### config.mk
export PLATFORM = ihp-sg13g2
export DESIGN_NAME = frame_ram_arbiter
export DESIGN_NICKNAME = d
export VERILOG_FILES = /design/src/rtl/frame_ram_pkg.sv /design/src/rtl/ram_rd_tag_pipe.sv /design/src/rtl/frame_ram_arbiter.sv
export SDC_FILE = /design/constraint.sdc
export NUM_CORES = 1
export LEC_CHECK = 0
export ABC_AREA = 0
export BUFFER_PORTS_ARGS = -buffer_cell sg13g2_buf_2
export CAP_MARGIN = 20
export CELL_PAD_IN_SITES_DETAIL_PLACEMENT = 1
export CELL_PAD_IN_SITES_GLOBAL_PLACEMENT = 2
export CORE_MARGIN = 17
export CORE_UTILIZATION = 24
export CTS_CLUSTER_DIAMETER = 200
export DETAILED_ROUTE_END_ITERATION = 10
export GPL_TIMING_DRIVEN = 1
export PLACE_DENSITY_LB_ADDON = 0.1
export SETUP_SLACK_MARGIN = 0.3
export SLEW_MARGIN = 10
export SYNTH_ARGS = -nofsm -noshare
export SYNTH_HDL_FRONTEND = slang
export SYNTH_HIERARCHICAL = 1
export SYNTH_SLANG_ARGS = --single-unit
### constraint.sdc
create_clock -name clk_i -period 1.45 [get_ports clk_i]
set_input_delay 0.145 -clock clk_i [delete_from_list [all_inputs] [get_ports clk_i]]
set_output_delay 0.145 -clock clk_i [all_outputs]
set_load 0.005 [all_outputs]
### src/rtl/frame_ram_pkg.sv
// Shared types and frame geometry for the frame RAM arbiter and its tag pipe.
package frame_ram_pkg;

  localparam int ADDR_W       = 19;
  localparam int DATA_W       = 12;
  localparam int FRAME_PIXELS = 307200;

  typedef enum logic [1:0] {
    REQ_DISP = 2'd0,
    REQ_PROC = 2'd1,
    REQ_LOAD = 2'd2
  } req_id_e;

  typedef struct packed {
    logic    valid;
    req_id_e id;
    logic    oob;
  } rd_tag_t;

  function automatic logic addr_oob(input logic [ADDR_W-1:0] addr);
    return addr >= ADDR_W'(FRAME_PIXELS);
  endfunction

endpackage

### src/rtl/ram_rd_tag_pipe.sv
// Shift register that carries read tags alongside the RAM read latency so
// returning data can be routed to its requester.
module ram_rd_tag_pipe
  import frame_ram_pkg::*;
#(
  parameter int DEPTH = 2
) (
  input  logic    clk_i,
  input  logic    rst_ni,
  input  rd_tag_t tag_i,
  output rd_tag_t tag_o
);

  rd_tag_t pipe_q [DEPTH];

  // Clearing whole tags on reset discards in-flight reads without a strobe.
  always_ff @(posedge clk_i or negedge rst_ni) begin
    if (!rst_ni) begin
      for (int i = 0; i < DEPTH; i++) pipe_q[i] <= '0;
    end else begin
      pipe_q[0] <= tag_i;
      for (int i = 1; i < DEPTH; i++) pipe_q[i] <= pipe_q[i-1];
    end
  end

  assign tag_o = pipe_q[DEPTH-1];

endmodule

### src/rtl/frame_ram_arbiter.sv
// Arbitrates the single-port frame RAM among display, process and loader,
// issuing one registered RAM command per cycle and routing read data back.
module frame_ram_arbiter
  import frame_ram_pkg::*;
#(
  parameter int RD_LAT     = 1,
  parameter int STARVE_MAX = 8
) (
  input  logic              clk_i,
  input  logic              rst_ni,
  input  logic              disp_req_i,
  input  logic [ADDR_W-1:0] disp_addr_i,
  output logic              disp_gnt_o,
  output logic              disp_rvalid_o,
  output logic [DATA_W-1:0] disp_rdata_o,
  input  logic              proc_req_i,
  input  logic              proc_we_i,
  input  logic [ADDR_W-1:0] proc_addr_i,
  input  logic [DATA_W-1:0] proc_wdata_i,
  output logic              proc_gnt_o,
  output logic              proc_rvalid_o,
  output logic [DATA_W-1:0] proc_rdata_o,
  input  logic              load_req_i,
  input  logic [ADDR_W-1:0] load_addr_i,
  input  logic [DATA_W-1:0] load_wdata_i,
  output logic              load_gnt_o,
  output logic              ram_en_o,
  output logic              ram_we_o,
  output logic [ADDR_W-1:0] ram_addr_o,
  output logic [DATA_W-1:0] ram_din_o,
  input  logic [DATA_W-1:0] ram_dout_i,
  output logic              oob_err_o
);

  localparam int               CNT_W   = $clog2(STARVE_MAX + 1);
  localparam logic [CNT_W-1:0] CNT_MAX = CNT_W'(STARVE_MAX);

  logic [CNT_W-1:0]  proc_cnt_q, proc_cnt_d, load_cnt_q, load_cnt_d;
  req_id_e           last_srv_q, last_srv_d;
  logic              ram_en_q, ram_en_d, ram_we_q, ram_we_d;
  logic [ADDR_W-1:0] ram_addr_q, ram_addr_d;
  logic [DATA_W-1:0] ram_din_q, ram_din_d;
  logic              oob_err_q, oob_err_d;

  logic              proc_starve, load_starve, rr_proc;
  logic              sel_any, sel_wr, sel_oob;
  req_id_e           sel_id;
  logic [ADDR_W-1:0] sel_addr;
  logic [DATA_W-1:0] sel_din;
  rd_tag_t           tag_in, tag_out;
  logic [DATA_W-1:0] ret_data;

  assign proc_starve = proc_req_i && (proc_cnt_q == CNT_MAX);
  assign load_starve = load_req_i && (load_cnt_q == CNT_MAX);
  assign rr_proc     = (last_srv_q == REQ_LOAD);

  // Starved requesters beat display; proc/load ties go round-robin.
  always_comb begin
    disp_gnt_o = 1'b0;
    proc_gnt_o = 1'b0;
    load_gnt_o = 1'b0;
    if (rst_ni) begin
      if (proc_starve && load_starve) begin
        proc_gnt_o = rr_proc;
        load_gnt_o = !rr_proc;
      end else if (proc_starve || load_starve) begin
        proc_gnt_o = proc_starve;
        load_gnt_o = load_starve;
      end else if (disp_req_i) begin
        disp_gnt_o = 1'b1;
      end else if (proc_req_i && load_req_i) begin
        proc_gnt_o = rr_proc;
        load_gnt_o = !rr_proc;
      end else begin
        proc_gnt_o = proc_req_i;
        load_gnt_o = load_req_i;
      end
    end
  end

  always_comb begin
    sel_any  = disp_gnt_o | proc_gnt_o | load_gnt_o;
    sel_id   = REQ_DISP;
    sel_wr   = 1'b0;
    sel_addr = '0;
    sel_din  = '0;
    if (disp_gnt_o) begin
      sel_addr = disp_addr_i;
    end else if (proc_gnt_o) begin
      sel_id   = REQ_PROC;
      sel_wr   = proc_we_i;
      sel_addr = proc_addr_i;
      sel_din  = proc_we_i ? proc_wdata_i : '0;
    end else if (load_gnt_o) begin
      sel_id   = REQ_LOAD;
      sel_wr   = 1'b1;
      sel_addr = load_addr_i;
      sel_din  = load_wdata_i;
    end
    // Out-of-range accesses are granted but never reach the RAM.
    sel_oob    = sel_any && addr_oob(sel_addr);
    ram_en_d   = sel_any && !sel_oob;
    ram_we_d   = ram_en_d && sel_wr;
    ram_addr_d = sel_addr;
    ram_din_d  = sel_din;
    tag_in     = '{valid: sel_any && !sel_wr, id: sel_id, oob: sel_oob};
  end

  always_comb begin
    proc_cnt_d = '0;
    load_cnt_d = '0;
    if (proc_req_i && !proc_gnt_o)
      proc_cnt_d = (proc_cnt_q == CNT_MAX) ? CNT_MAX : proc_cnt_q + 1'b1;
    if (load_req_i && !load_gnt_o)
      load_cnt_d = (load_cnt_q == CNT_MAX) ? CNT_MAX : load_cnt_q + 1'b1;
    last_srv_d = last_srv_q;
    if (proc_gnt_o)      last_srv_d = REQ_PROC;
    else if (load_gnt_o) last_srv_d = REQ_LOAD;
    oob_err_d = oob_err_q | sel_oob;
  end

  always_ff @(posedge clk_i or negedge rst_ni) begin
    if (!rst_ni) begin
      proc_cnt_q <= '0;
      load_cnt_q <= '0;
      last_srv_q <= REQ_LOAD;
      ram_en_q   <= 1'b0;
      ram_we_q   <= 1'b0;
      ram_addr_q <= '0;
      ram_din_q  <= '0;
      oob_err_q  <= 1'b0;
    end else begin
      proc_cnt_q <= proc_cnt_d;
      load_cnt_q <= load_cnt_d;
      last_srv_q <= last_srv_d;
      ram_en_q   <= ram_en_d;
      ram_we_q   <= ram_we_d;
      ram_addr_q <= ram_addr_d;
      ram_din_q  <= ram_din_d;
      oob_err_q  <= oob_err_d;
    end
  end

  ram_rd_tag_pipe #(.DEPTH(1 + RD_LAT)) u_tag_pipe (
    .clk_i  (clk_i),
    .rst_ni (rst_ni),
    .tag_i  (tag_in),
    .tag_o  (tag_out)
  );

  assign ram_en_o   = ram_en_q;
  assign ram_we_o   = ram_we_q;
  assign ram_addr_o = ram_addr_q;
  assign ram_din_o  = ram_din_q;
  assign oob_err_o  = oob_err_q;

  assign ret_data      = tag_out.oob ? '0 : ram_dout_i;
  assign disp_rvalid_o = tag_out.valid && (tag_out.id == REQ_DISP);
  assign proc_rvalid_o = tag_out.valid && (tag_out.id == REQ_PROC);
  assign disp_rdata_o  = disp_rvalid_o ? ret_data : '0;
  assign proc_rdata_o  = proc_rvalid_o ? ret_data : '0;

endmodule

---- Word level (Yosys, flattened, before mapping) ----
Cells that the tools add are included.
cells by class
  $add $sub $neg .......................... 2
  order comparisons ....................... 1
  equal/unequal tests ..................... 4
  mux-type cells .......................... 36
  bitwise operators ....................... 3
  reduce and logical (&&, ||, !) cells .... 20
operators by type and width
  cell                                                              number
  12-bit 2-to-1 mux                                                 7
  19-bit 2-to-1 mux                                                 3
  19-bit greater-or-equal comparator (second input constant)        1
  1-bit 2-to-1 mux                                                  17
  4-bit 2-to-1 mux                                                  4
  1-bit logical AND                                                 12
  2-bit 2-to-1 mux                                                  5
  4-bit by 1-bit adder with 4-bit output (second input constant)    2
  4-bit == test (second input constant)                             2
  1-bit logical NOT                                                 5
  1-bit bitwise OR                                                  3
  2-bit by 1-bit == test with 1-bit output (second input constant)  1
  2-bit == test (second input constant)                             1
  2-bit logical NOT                                                 1
  2-bit nonzero test                                                1
  1-bit logical OR                                                  1
word-level totals
  bits in registers ....................... 52
  input port bits ......................... 99
  output and inout port bits .............. 63
  word-level logic and storage cells ...... 80

---- Logic depth before layout (Yosys ltp) ----
Gate-level depths: netlist of the first run.
  depth in word-level cells ............... 15
  gate-level depth with buffers ........... 9

---- Cells and area by module ----
Netlist of the first run, hierarchy kept.
by module, submodules not included
  module             times used  cells each  area an instance (µm²)  seq. area each (µm²)
  frame_ram_arbiter  1           253         3985.3                  2155.5
  ram_rd_tag_pipe    1           12          420.9                   391.9

---- Worst setup path before layout of the first run ----
Ideal clock, no wire load.
  kind .................................... register to register
  start ................................... register proc_cnt_q[1]
  end ..................................... register ram_we_q (netlist: ram_we_o)
  library setup time ...................... 139 ps
  data arrival time ....................... 1341 ps
  data required time ...................... 1311 ps
  path slack .............................. -30 ps
  cell stages (with the launch flop) ...... 9
  cells stage by stage .................... dfrbpq_1 nor2_2 nand3_1 a22oi_1 nand2b_2 inv_4 a221oi_1 nor2_1 a221oi_1
between the ends
  word-level cells in the longest chain between the ends .. 14
  elaborated cells on any way between the ends .. 26
  those cells by class .................... order compare (1); eq/ne (1); mux (15); bitwise (2); reduce/logical (7)
ends and longest elaborated chain
  item                                RTL line                  RTL
  start, declared                     frame_ram_arbiter.sv:38   logic [CNT_W-1:0] proc_cnt_q, proc_cnt_d, load_cnt_q, load_cnt_d;
  start signal, assigned              frame_ram_arbiter.sv:133  proc_cnt_q <= proc_cnt_d;
  4-bit == test (*)                   frame_ram_arbiter.sv:53   assign proc_starve = proc_req_i && (proc_cnt_q == CNT_MAX);
  1-bit logical AND (*)               frame_ram_arbiter.sv:53
  1-bit logical OR                    frame_ram_arbiter.sv:66   end else if (proc_starve || load_starve) begin
  1-bit 2-to-1 mux                    frame_ram_arbiter.sv:66
  1-bit 2-to-1 mux                    frame_ram_arbiter.sv:63   if (proc_starve && load_starve) begin
  1-bit 2-to-1 mux                    frame_ram_arbiter.sv:62   if (rst_ni) begin
  19-bit 2-to-1 mux                   frame_ram_arbiter.sv:94   end else if (load_gnt_o) begin
  19-bit 2-to-1 mux                   frame_ram_arbiter.sv:89   end else if (proc_gnt_o) begin
  19-bit 2-to-1 mux                   frame_ram_arbiter.sv:87   if (disp_gnt_o) begin
  19-bit greater-or-equal comparator  frame_ram_pkg.sv:21       return addr >= ADDR_W'(FRAME_PIXELS);
  1-bit logical AND                   frame_ram_arbiter.sv:101  sel_oob = sel_any && addr_oob(sel_addr);
  1-bit logical NOT                   frame_ram_arbiter.sv:102  ram_en_d = sel_any && !sel_oob;
  1-bit logical AND                   frame_ram_arbiter.sv:102
  1-bit logical AND (*)               frame_ram_arbiter.sv:103  ram_we_d = ram_en_d && sel_wr;
  net ram_we_d                        frame_ram_arbiter.sv:40   logic ram_en_q, ram_en_d, ram_we_q, ram_we_d;
  end signal, assigned                frame_ram_arbiter.sv:137  ram_we_q <= ram_we_d;
  end, declared                       frame_ram_arbiter.sv:40
Mark *: on every way through the listed nets, which the timed path passes. The rest lies on a longest branch.
A chain may end at the register's enable or synchronous reset.

---- Worst setup path in the final report of the first run ----
  start ................................... register load_cnt_q[3]
  end ..................................... register ram_en_q (netlist: ram_en_o)
between the ends
  word-level cells in the longest chain between the ends .. 13
  elaborated cells on any way between the ends .. 22
  those cells by class .................... order compare (1); eq/ne (1); mux (12); bitwise (2); reduce/logical (6)
ends and longest elaborated chain
  item                                RTL line                  RTL
  start, declared                     frame_ram_arbiter.sv:38
  start signal, assigned              frame_ram_arbiter.sv:134  load_cnt_q <= load_cnt_d;
  4-bit == test (*)                   frame_ram_arbiter.sv:54   assign load_starve = load_req_i && (load_cnt_q == CNT_MAX);
  1-bit logical AND (*)               frame_ram_arbiter.sv:54
  1-bit logical OR                    frame_ram_arbiter.sv:66
  1-bit 2-to-1 mux                    frame_ram_arbiter.sv:66
  1-bit 2-to-1 mux                    frame_ram_arbiter.sv:63
  1-bit 2-to-1 mux                    frame_ram_arbiter.sv:62
  19-bit 2-to-1 mux                   frame_ram_arbiter.sv:94
  19-bit 2-to-1 mux                   frame_ram_arbiter.sv:89
  19-bit 2-to-1 mux                   frame_ram_arbiter.sv:87
  19-bit greater-or-equal comparator  frame_ram_pkg.sv:21
  1-bit logical AND                   frame_ram_arbiter.sv:101
  1-bit logical NOT                   frame_ram_arbiter.sv:102
  1-bit logical AND (*)               frame_ram_arbiter.sv:102
  net ram_en_d                        frame_ram_arbiter.sv:40
  end signal, assigned                frame_ram_arbiter.sv:136  ram_en_q <= ram_en_d;
  end, declared                       frame_ram_arbiter.sv:40
Marks and branches as above.

==> results of run 1 <==
-- synthesized netlist by cell type (all sizes together) --
| cell | count | area (um^2) |
|---|---|---|
| a21o | 4 | 50.8 |
| a21oi | 8 | 72.6 |
| a221oi | 5 | 72.6 |
| a22oi | 26 | 282 |
| and2 | 4 | 36.3 |
| and3 | 3 | 38.1 |
| buf | 14 | 102 |
| dfrbpq | 52 | 2550 |
| inv | 27 | 152 |
| nand2 | 32 | 232 |
| nand2b | 16 | 151 |
| nand3 | 4 | 36.3 |
| nand4 | 6 | 65.3 |
| nor2 | 35 | 258 |
| nor2b | 7 | 67.1 |
| nor3 | 3 | 27.2 |
| nor4 | 1 | 10.9 |
| o21ai | 7 | 63.5 |
| or2 | 3 | 27.2 |
| or3 | 1 | 12.7 |
| or4 | 1 | 14.5 |
| xnor2 | 4 | 58.1 |
| xor2 | 2 | 29.0 |
-- registers in the layout, summed over array words and instances, names as in the netlist, 2 cells and up --
signal / flops
load_cnt_q: 4
ram_din_o: 12
last_srv_q: 2
proc_cnt_q: 4
u_tag_pipe/pipe_q: 4
ram_addr_o: 19
u_tag_pipe/tag_o: 4
-- final cells by class --
type | instances | area [um^2] | area share
clock inverters | 4 | 21.8 | 0.00295
clock buffers | 12 | 152 | 0.0206
repair buffers | 264 | 2740 | 0.371
flip-flops and latches | 52 | 2560 | 0.346
multi-input cells | 172 | 1760 | 0.238
inverters | 27 | 161 | 0.0218
-- power groups by stage --
stage | combinational, mW | clock (mW) | sequential (mW)
2_1_floorplan | 0.153 | 0 | 2.11
5_1_grt | 0.577 | 0.666 | 2.09
3_3_place_gp | 0.398 | 0 | 2.11
3_5_place_dp | 0.398 | 0 | 2.11
4_1_cts | 0.474 | 0.619 | 2.08
6_report | 0.529 | 0.592 | 2.08
-- worst max-delay path: stages, from the launching register on --
cell and delay (ns):
sg13g2_dfrbpq_1 0.19, sg13g2_nor2b_2 0.11, sg13g2_buf_2 0.09, sg13g2_nand4_1 0.09, sg13g2_a22oi_1 0.15, sg13g2_buf_2 0.12, sg13g2_nor2_2 0.06, sg13g2_a221oi_1 0.21
sg13g2_o21ai_1 0.15, sg13g2_a221oi_1 0.18
-- kinds of logic (layout without fill, tap and decap cells) --
group,count (synthesis),after routing,synth area share
AOI/OAI and AO/OA,50,50,0.123
buffers and inverters,41,307,0.0576
and+or+nand+nor,116,116,0.222
DFF,52,52,0.578
xor gates and xnor gates,6,6,0.0198
-- path summary, 6_finish.rpt --
check / slack [ns] / depth (start not counted) / end
setup / recovery: -0.06 / 9 / ram_en_o
hold / removal: 0.06 / 3 / ram_addr_o[11]
setup reg to reg: -0.06 / 9 / ram_en_o
hold reg to reg: 0.19 / 0 / u_tag_pipe/tag_o[0]
max in group asynchronous: 0.45 / 5 / proc_cnt_q[2]
min in group asynchronous: 0.27 / 2 / ram_din_o[4]
-- layer usage --
metal / track usage / wire length [um]
Metal2: 0.169 / 8200
Metal3: 0.102 / 6350
Metal4: 0 / 55
Metal5: 0 / 0
-- repair_timing --
item,4_1_cts,5_1_grt
setup buffers,41,19
gates resized for setup,55,53
pin swaps,32,29
setup endpoints to repair,58,72
-- stage by stage --
stage          power, mW  setup TNS (ns)
6_report            3.20          -0.240
5_1_grt             3.33           -1.37
4_1_cts             3.18               0
3_5_place_dp        2.51         -0.0402
3_3_place_gp        2.51               0
2_1_floorplan       2.26        -0.00847
==> impl_summary.md, run 1 <==
Layout
The most frequent standard cell in the layout excluding fill and tap cells is sg13g2_buf_2. For this run, the share of the core covered by cells in the final layout is 0.414. Counting the fill cells in the layout gives 1291. After routing the design area is ~7400 um^2. From synthesis to final layout, the design area changed by 67.7%.

In the layout the commonest cells are sg13g2_buf_2, sg13g2_buf_1, sg13g2_dfrbpq_1. Excluding fillers, the count of instances in the completed layout stands at around 530. 0 antenna diodes ended up in the layout. The share of post-route cells with drive strength above 1 is 0.497. At the end of the flow, the number of nets in the layout was 625.

STA
Between clock sinks in the finished design, the worst skew comes to 0.0137 ns. The worst-case headroom to the max-slew limit is 0.900. The maximum frequency from static timing analysis is 0.663 GHz.

The number of endpoints failing setup at the final stage is 7. The worst setup margin is -0.0579 ns. Hold timing on the final database bottoms out at a slack of 0.0571 ns.

Setup repair after global routing could not meet its margin everywhere. The transition at the pin with the smallest max-transition slack is ~0.25 ns. The count of endpoints failing hold in the final timing report is 0. After layout, the minimum clock period comes to 1.51 ns. Of the available clock period, the critical path in the final layout requires 1.04. The max-fanout violation count was 0. The total count of max-transition violations in the final report was 0.

Routing
The final routed wire length divided by cell count is 27.5 um. The count of unresolved DRC violations after routing is 0. The first-iteration detailed-routing DRC count is 101.

The first TritonRoute pass finished after 4 iterations. The routed via count divided by cell count is between 5 and 6. The routed layout has 2661 vias. Wires add up to 14.6 mm. The count of nets left with antenna violations once routing finished came out at 0.

Setup path
The highest fanout seen on the critical path is 6. The critical path is of the flop to flop type. Tracing the worst setup path back leads to its startpoint at load_cnt_q[3].

In this run the critical register-to-register path is launched from load_cnt_q[3]. The worst path arrival time is 1.59 ns. STA puts the critical path data required time at ~1.5 ns.

The worst setup path is captured at a flop. The worst setup path is launched from a flop.

Floorplanning
In this run the core area contains 35 standard-cell rows. The overall die area is 28700 um^2. The die is 170 um wide. The core footprint is 17800 um^2. For this floorplan the total number of well-tap instances is 0.

The die is 170 um tall. The number of placed I/O pins is 162. The initial cell density of the core is 0.247.

Power
The share of power burned in the clock network is 0.185. The switching power share of the total is 0.184. Dividing total power by cell area gives a power density of 434 nW/um^2. The highest ir drop seen on vdd is 4.96 mV. Internal power comes to 2.62 mW. The leakage dissipation is 659 nW. The part of the total power dissipated in sequential elements is 0.650.

Summed over all nets, the switching power comes to around 590 uW. Of the total power, combinational logic draws 0.165.

CTS
The H-tree depth is 3. The cell sitting at the root of the clock tree is a sg13g2_buf_4. The clock passes through at most 2 buffers. The number of buffers inserted during clock tree synthesis is 9. The clock net in this run drives a total of 52 sinks. After clock tree synthesis, the clock-pin slew on the worst setup and hold paths is 0.06 ns.

The number of hold buffers added after cts is 0. At the later pin of the worst-skew pair, clock insertion delay measures 0.24 ns. TritonCTS built the clock tree.

Global route
The initial antenna violation count was 0. The total congestion overflow after global routing is 0. The global-route wire length before repair is 20.7 mm. The number of global-route vias before repair was 2878.

Entering global routing, the biggest net connects 9 pins. For this run, the total global-route usage over all layers was measured as 0.0657.

Logic synthesis
The synthesized netlist occupies a cell area of between 4000 and 5000 um^2. Dividing the synthesized area by the synthesized cell count gives 16.6 um^2. The number of unique standard cell types used by synthesis is 27. The synthesized instance count is 265. The number of nets handed over by synthesis was 364. The sequential-to-total area share from yosys stat is 0.578. Yosys printed 4 warnings.

Counting flops and latches in the post-synthesis netlist gives 52.

Placement
Once placement completed, the tool counted placed cells totaling 455. In this run the tool buffered the top-level ports with 161 buffer cells. The global placer's final weighted congestion is 0.562. The post-detailed-placement half-perimeter wirelength is 11.4 mm. The post-placement cell area is ~6100 um^2.

The post-placement worst setup slack is -0.0185 ns.

Hold path
The type of the tightest min-delay check is input pin to flop. The startpoint identified for the worst hold timing path is proc_addr_i[11].

Run status
The run finished, with violations left. The final reports fail on negative setup slack.

Flow run
The tool flagged a number of max-cap violations equal to 0.
Power figures use the tool's default switching activity.
==> run 2, diff against run 1 <==
- BUFFER_PORTS_ARGS: -buffer_cell sg13g2_buf_2 -> -buffer_cell sg13g2_buf_4
==> run 2 against run 1 <==
The flow still finishes with violations (negative setup slack). Critical path depth grew 8. Worst setup slack worse by 0.084 ns. First-iteration DRC count is 8.9% higher. Maximum frequency shrank 5.3%. Die area did not move. Clock-buffer cell count stayed put. Clock skew is 0.0011 ns higher. Routed wire length rose by 0.27%. Sequential share of layout area is 2.6 points lower. Sequential power about the same. Final cell count fell by 4.3%. Register-to-register slack lost 0.08 ns. Critical endpoint is now load_cnt_q[0].
==> impl_summary.md, run 2 (same netlist as run 1, synthesis figures left out) <==
Global route
The overall track demand over capacity in global routing is 0.0665. The global-route wire length before repair is 20.9 mm. The number of global-route vias before repair came to 2812. The maximum number of pins on one net before global-route repair is 9. The total congestion overflow after global routing is 0. The initial antenna violation count came to 0.

CTS
The number of sinks on the clock net is 52. The number of hold buffers added after cts is 0. Clock-pin slew was measured on the worst setup and hold paths at 0.06 ns. TritonCTS built the clock tree. The clock reaches the later pin of the worst-skew pair after about 0.24 ns. In this run, CTS created clock tree buffers numbering 9. The tree is rooted in a sg13g2_buf_4.

The maximum number of buffers from clock root to sink is 2. The clock tree synthesis step divided the H-tree into 3 levels.

Placement
Detailed placement ended at an HPWL of 11.7 mm. The congestion estimate from routability-driven global placement came to roughly 0.55. The count of input and output buffers is 161.

Setup path
The type of element capturing the critical path is a flop. The worst setup path is launched from a flop. In this run the worst path has a maximum fanout of 4.

STA puts the critical path data arrival time at 1.73 ns. For the worst setup path, the data required time is 1.59 ns. The critical path class is flop to flop.

Routing
The first-iteration detailed-routing DRC count is between 100 and 150. After detailed routing, the number of vias per cell comes to 5.07. The count of unresolved DRC violations after routing is 0. Dividing the detail-routed wire length by the instance count gives roughly 29 um.

The residual antenna-violating net count after detailed routing is 0. The detailed-route via count is approximately 2600. The total wire length after detailed routing is roughly 15 mm. The pre-antenna-repair detailed-routing pass consisted of 4 iterations.

Floorplanning
The floorplan step defined a die boundary enclosing 28700 um^2. The width of the chip is 170 um. The core footprint is 17800 um^2. The initialized floorplan defines 35 standard-cell rows.

Pin placement for this block handled 162 I/O pins. The initial cell density of the core is 0.247. From bottom edge to top edge, the die measures between 150 and 200 um. The number of well taps is 0.

Layout
The number of diodes is 0. The filler cells instantiated in the layout total 1218. Of the cells placed in the final design, the portion with a size suffix greater than 1 is 0.467. After the last flow step, the layout net total stands at 602. The area added between synthesis and finish is 81.1%. The library cells used most frequently in the layout, excluding fill and tap cells, are sg13g2_buf_4, sg13g2_buf_1, sg13g2_dfrbpq_1. The library cell used most frequently in the layout, excluding fill and tap cells, is sg13g2_buf_4. The flip-flop count of the largest register after layout is 19.

STA
The worst setup margin is -0.142 ns. The count of endpoints failing hold in the final timing report came to 0. Setup repair after global routing could not meet its margin everywhere. Dividing the final minimum period by the clock period gives 1.10.

The tightest hold margin is 0.0606 ns. The total count of max-transition violations in the final report is 0. Derived from the worst setup path, the maximum achievable clock frequency is roughly 0.63 GHz. For the final routed database, the setup TNS stands at -0.203 ns. For the final database, setup skew stands at 0.0148 ns.

Headroom to the max-slew limit came out at 0.897. The final critical-path required period is 1.59 ns. The number of endpoints failing setup at the final stage is 6.

For the pin with the worst max-slew slack, the measured transition is between 0.2 and 0.3 ns. The max-fanout violation count is 0.

Hold path
The worst hold path belongs to the class input pin to flop.

Flow run
The max-cap violation count is 0.

Power
The analysis attributes to cell leakage a power of 651 nW. The highest ir drop seen on vdd is 4.58 mV. In this run the power density over the cells is just over 400 nW/um^2.

Run status
The run finished, with violations left. The final reports fail on negative setup slack.
-- run 2: cell types whose count changed in the layout (fill, tap and decap cells not counted), sizes merged --
cell,change
buf,-23
-- run 2: worst max-delay path, stage by stage, from the launching register on --
cell	delay, ns
sg13g2_dfrbpq_1	0.20
sg13g2_nor2b_2	0.16
sg13g2_buf_1	0.10
sg13g2_buf_1	0.06
sg13g2_buf_1	0.06
sg13g2_buf_1	0.07
sg13g2_buf_1	0.06
sg13g2_buf_1	0.06
sg13g2_buf_1	0.07
sg13g2_buf_1	0.07
sg13g2_buf_1	0.07
sg13g2_buf_1	0.07
sg13g2_buf_1	0.06
sg13g2_buf_1	0.07
sg13g2_buf_1	0.08
sg13g2_buf_1	0.08
sg13g2_a21oi_1	0.07
sg13g2_nor2b_1	0.08
-- run 2: final timing paths --
check / from / endpoint / slack (ns) / depth (start not counted)
setup / recovery: load_cnt_q[3] / load_cnt_q[0] / -0.14 / 17
hold / removal: proc_addr_i[2] / ram_addr_o[2] / 0.06 / 3
setup reg to reg: load_cnt_q[3] / load_cnt_q[0] / -0.14 / 17
hold reg to reg: u_tag_pipe/pipe_q[7] / u_tag_pipe/tag_o[3] / 0.20 / 0
max in group asynchronous: rst_ni / ram_addr_o[1] / 0.48 / 5
min in group asynchronous: rst_ni / ram_din_o[6] / 0.25 / 2
-- run 2: per-layer routing --
| layer | vias to the layer above | wire length, um | global-route usage |
|---|---|---|---|
| Metal1 | 1407 | - | - |
| Metal5 | - | 0 | 0 |
| Metal4 | 0 | 114 | 0.000159 |
| Metal2 | 1154 | 8240 | 0.171 |
| Metal3 | 16 | 6290 | 0.103 |
-- run 2: repair_timing --
item	in CTS	in global routing
pin swaps	25	28
endpoints found under the setup margin	55	70
setup buffers	20	29
gates resized for setup	40	40
-- run 2: area by class of cell --
type	count	area, um^2	area share
clock buffer	12	152	0.0191
sequential	52	2560	0.320
clock inverter	4	21.8	0.00273
inverter	27	158	0.0198
multi-input combinational	172	1690	0.212
timing repair buffer	241	3400	0.426
-- run 2: metrics by stage --
stage / instances / power, mW / cell area (um^2) / util / setup WS, ns
final: 508 / 3.27 / 7980 / 0.447 / -0.142
after detailed placement: 443 / 2.60 / 6910 / 0.387 / -0.0479
after global placement: 443 / 2.60 / 6910 / 0.387 / 0.0532
after floorplan: 265 / 2.26 / 4490 / - / -0.00424
after CTS: 479 / 3.24 / 7480 / 0.419 / 0.00983
after global routing: 508 / 3.41 / 7980 / 0.447 / -0.258
-- run 2: where the power goes --
part | internal, mW | switching, mW
clock network | 0.261 | 0.339
registers | 2.06 | 0.0279
logic | 0.365 | 0.218
==> run 3, diff against run 2 <==
- CORE_ASPECT_RATIO: unset -> 1.1
==> run 3 against run 2 <==
The run still ends with negative setup slack unresolved. Clock skew shrank 0.0096 ns. Routed wire length shrank 3.4%. Core utilization shrank 1.0 points. Die area is essentially flat. Largest power group unchanged.
==> impl_summary.md, run 3 (same netlist as run 1, synthesis figures left out) <==
Hold path
The worst hold path terminates at ram_addr_o[2]. The hold path depth is 3. The type of the tightest min-delay check is input pin to flop. The startpoint of the worst hold path is proc_addr_i[2].

Setup path
The largest individual stage delay along the critical path comes from the cell sg13g2_or4_1. The signal on the critical path passes through nor2b_2 -> nand4_1 -> a22oi_1 -> buf_1 -> buf_2 -> o21ai_1 -> or4_1 -> a21oi_1 -> a21oi_2. The count of buffer and inverter cells on the critical path is 2. The critical path class is flop to flop. STA classifies the critical path endpoint as a flop. The register-to-register setup slack is -0.01 ns. The number of logic stages on the critical path including buffering is 9.

For this run, the slowest stage of the critical path takes 0.23 ns. In this run the critical register-to-register path is captured at u_tag_pipe/pipe_q[4]. STA puts the critical path data required time at 1.51 ns. Of all nets on the critical path, the largest fanout is 4. STA puts the critical path data arrival time at 1.52 ns. The source of the worst register-to-register timing path is load_cnt_q[3]. The startpoint kind of the worst setup timing path is a flop.

The worst register-to-register path has a depth of 9. Broken down by cell family, the worst path's largest delay share belongs to compound AO/OA/AOI/OAI gates.

STA
The maximum frequency from static timing analysis is 0.684 GHz. Dividing the final minimum period by the clock period gives 1.01. The worst pin sits at a relative slew slack of 0.906. The total count of max-transition violations in the final report is 0. The worst setup margin is -0.0117 ns. For the pin with the worst max-slew slack, the measured transition is 0.235 ns.

The number of endpoints failing setup at the final stage is 2. The max-fanout violation count was 0. For the final database, setup skew stands at 0.00518 ns. The final-layout setup total negative slack is -0.0201 ns. The count of endpoints failing hold in the final timing report is 0. Setup repair after global routing could not meet its margin everywhere.

The final critical-path required period is roughly 1.5 ns.

Floorplanning
The floorplan has 37 rows. The overall die area is about 29000 um^2. The core footprint is 18000 um^2. From bottom edge to top edge, the die measures 176 um.

The initial cell density of the core is 0.245. The number of placed I/O pins is 162. The number of well taps is 0. The width of the chip is approximately 160 um.

Routing
The detailed-route via count is 2485. Wire segments on Metal3 add up to roughly 6 mm in the final route. The routed design uses 57 um of Metal4 wire. The number of detailed-routing iterations run before antenna repair is 4. The final routed wire length divided by cell count is 28.5 um. In this run, the number of DRC markers left after iteration 0 of detailed routing was 107. The total wire length after detailed routing is 14.1 mm. Once detail routing completed, the nets flagged for antenna violations numbered 0.

Using the TritonRoute via totals, the vias-per-cell ratio works out to about 5. For this run, design rule violations remaining after detail routing come to 0. After detailed routing, the wire length on Metal2 is 8.07 mm.

Global route
The number of global-route vias before repair came to 2861. The total congestion overflow after global routing is 0. For this run, the total global-route usage over all layers was measured as 0.0660. The global-route wire length before repair is 20.9 mm. The initial antenna violation count is 0.

The maximum number of pins on one net before global-route repair is 9.

Power
VDD sags by at most around 13 mV. The total power draw is approximately 3.5 mW. The areal power density over the cells is 447 nW/um^2. The leakage dissipation is 662 nW.

Placement
The HPWL after detailed placement is 11.7 mm. The count of placed standard cells including taps is 448. The count of input and output buffers is approximately 160. Routability-driven placement finished with a final weighted congestion of 0.535.

CTS
The cell sitting at the root of the clock tree is a sg13g2_buf_8. The clock passes through at most 2 buffers. The number of buffers inserted during clock tree synthesis is 9. The clock drives 52 sinks.

The H-tree depth is 3. Clock-pin slew was measured on the worst setup and hold paths at 0.03 ns. The clock network latency to the later pin of the worst-skew pair is 0.17 ns. The clock tree from TritonCTS is built.

Layout
The net count of the finished layout is 590. The filler cells instantiated in the layout total 1248. Once layout is complete, the utilization of the core stands at 0.437. The flip-flop count of the largest register after layout is 19. Leaving out fill and tap cells, the most frequent cell in the layout is sg13g2_buf_4.

The number of antenna diodes in the final layout is 0. The area growth from synthesis to layout is 78.4%. Excluding fillers, the count of instances in the completed layout stands at 496. In the layout the commonest cells are sg13g2_buf_4, sg13g2_dfrbpq_1, sg13g2_buf_1. The share of post-route cells with drive strength above 1 is 0.462.

Flow run
The max-cap violation count is 0.

Run status
The flow ran to the end, but the final reports show violations. The checks that failed: negative setup slack.
## run 3: cell count changes in the layout (fill, tap and decap cells not counted), sizes merged
cell	change
buf	-12
## run 3: timing repair
item / 4_1_cts / 5_1_grt
pin swaps: 10 / 22
hold buffers: 0 / 0
endpoints found under the setup margin: 56 / 61
gates resized for setup: 29 / 41
setup buffers: 18 / 14
## run 3: power breakdown
group	total [mW]	internal, mW	switching [mW]
sequential	2.10	2.07	0.0279
clock	0.847	0.489	0.358
combinational	0.569	0.353	0.216
## run 3: metrics by stage
stage               worst slack [ns]  cell area (um^2)  hold WS [ns]
floorplan                   -0.00424              4490         0.184
global placement              0.0137              6940         0.184
detailed placement           -0.0295              6940         0.185
CTS                           0.0809              7460         0.113
global route                  -0.116              7860         0.100
finish                       -0.0117              7860         0.122
## run 3: layer usage
metal   track usage  vias up  share of wire
Metal1            -     1388              -
Metal2        0.168     1085           0.57
Metal5            0        -              0
Metal4            0        0         0.0040
Metal3        0.102       12           0.42
## run 3: cell type report
class,instances,area [um^2],share of cell area
Clock buffer,12,234,0.0298
Multi-Input combinational cell,172,1700,0.216
Timing Repair Buffer,229,3200,0.407
Clock inverter,4,21.8,0.00277
Inverter,27,156,0.0198
Sequential cell,52,2560,0.325
## run 3: worst register-to-register path, stage by stage (launching register included)
cell	delay [ns]
sg13g2_dfrbpq_1	0.18
sg13g2_nor2b_2	0.13
sg13g2_nand4_1	0.11
sg13g2_a22oi_1	0.20
sg13g2_buf_1	0.13
sg13g2_buf_2	0.09
sg13g2_o21ai_1	0.11
sg13g2_or4_1	0.23
sg13g2_a21oi_1	0.09
sg13g2_a21oi_2	0.07
## run 3: how the worst max path moves through the flow
stage	from	to	slack, ns
2_1_floorplan	proc_cnt_q[2]	ram_en_o	-0.004
3_3_place_gp	load_req_i	ram_din_o[7]	0.01
3_5_place_dp	load_req_i	oob_err_o	-0.03
4_1_cts	load_cnt_q[3]	load_gnt_o	0.08
5_1_grt	load_cnt_q[3]	ram_we_o	-0.12
6_report	load_cnt_q[3]	u_tag_pipe/pipe_q[4]	-0.01
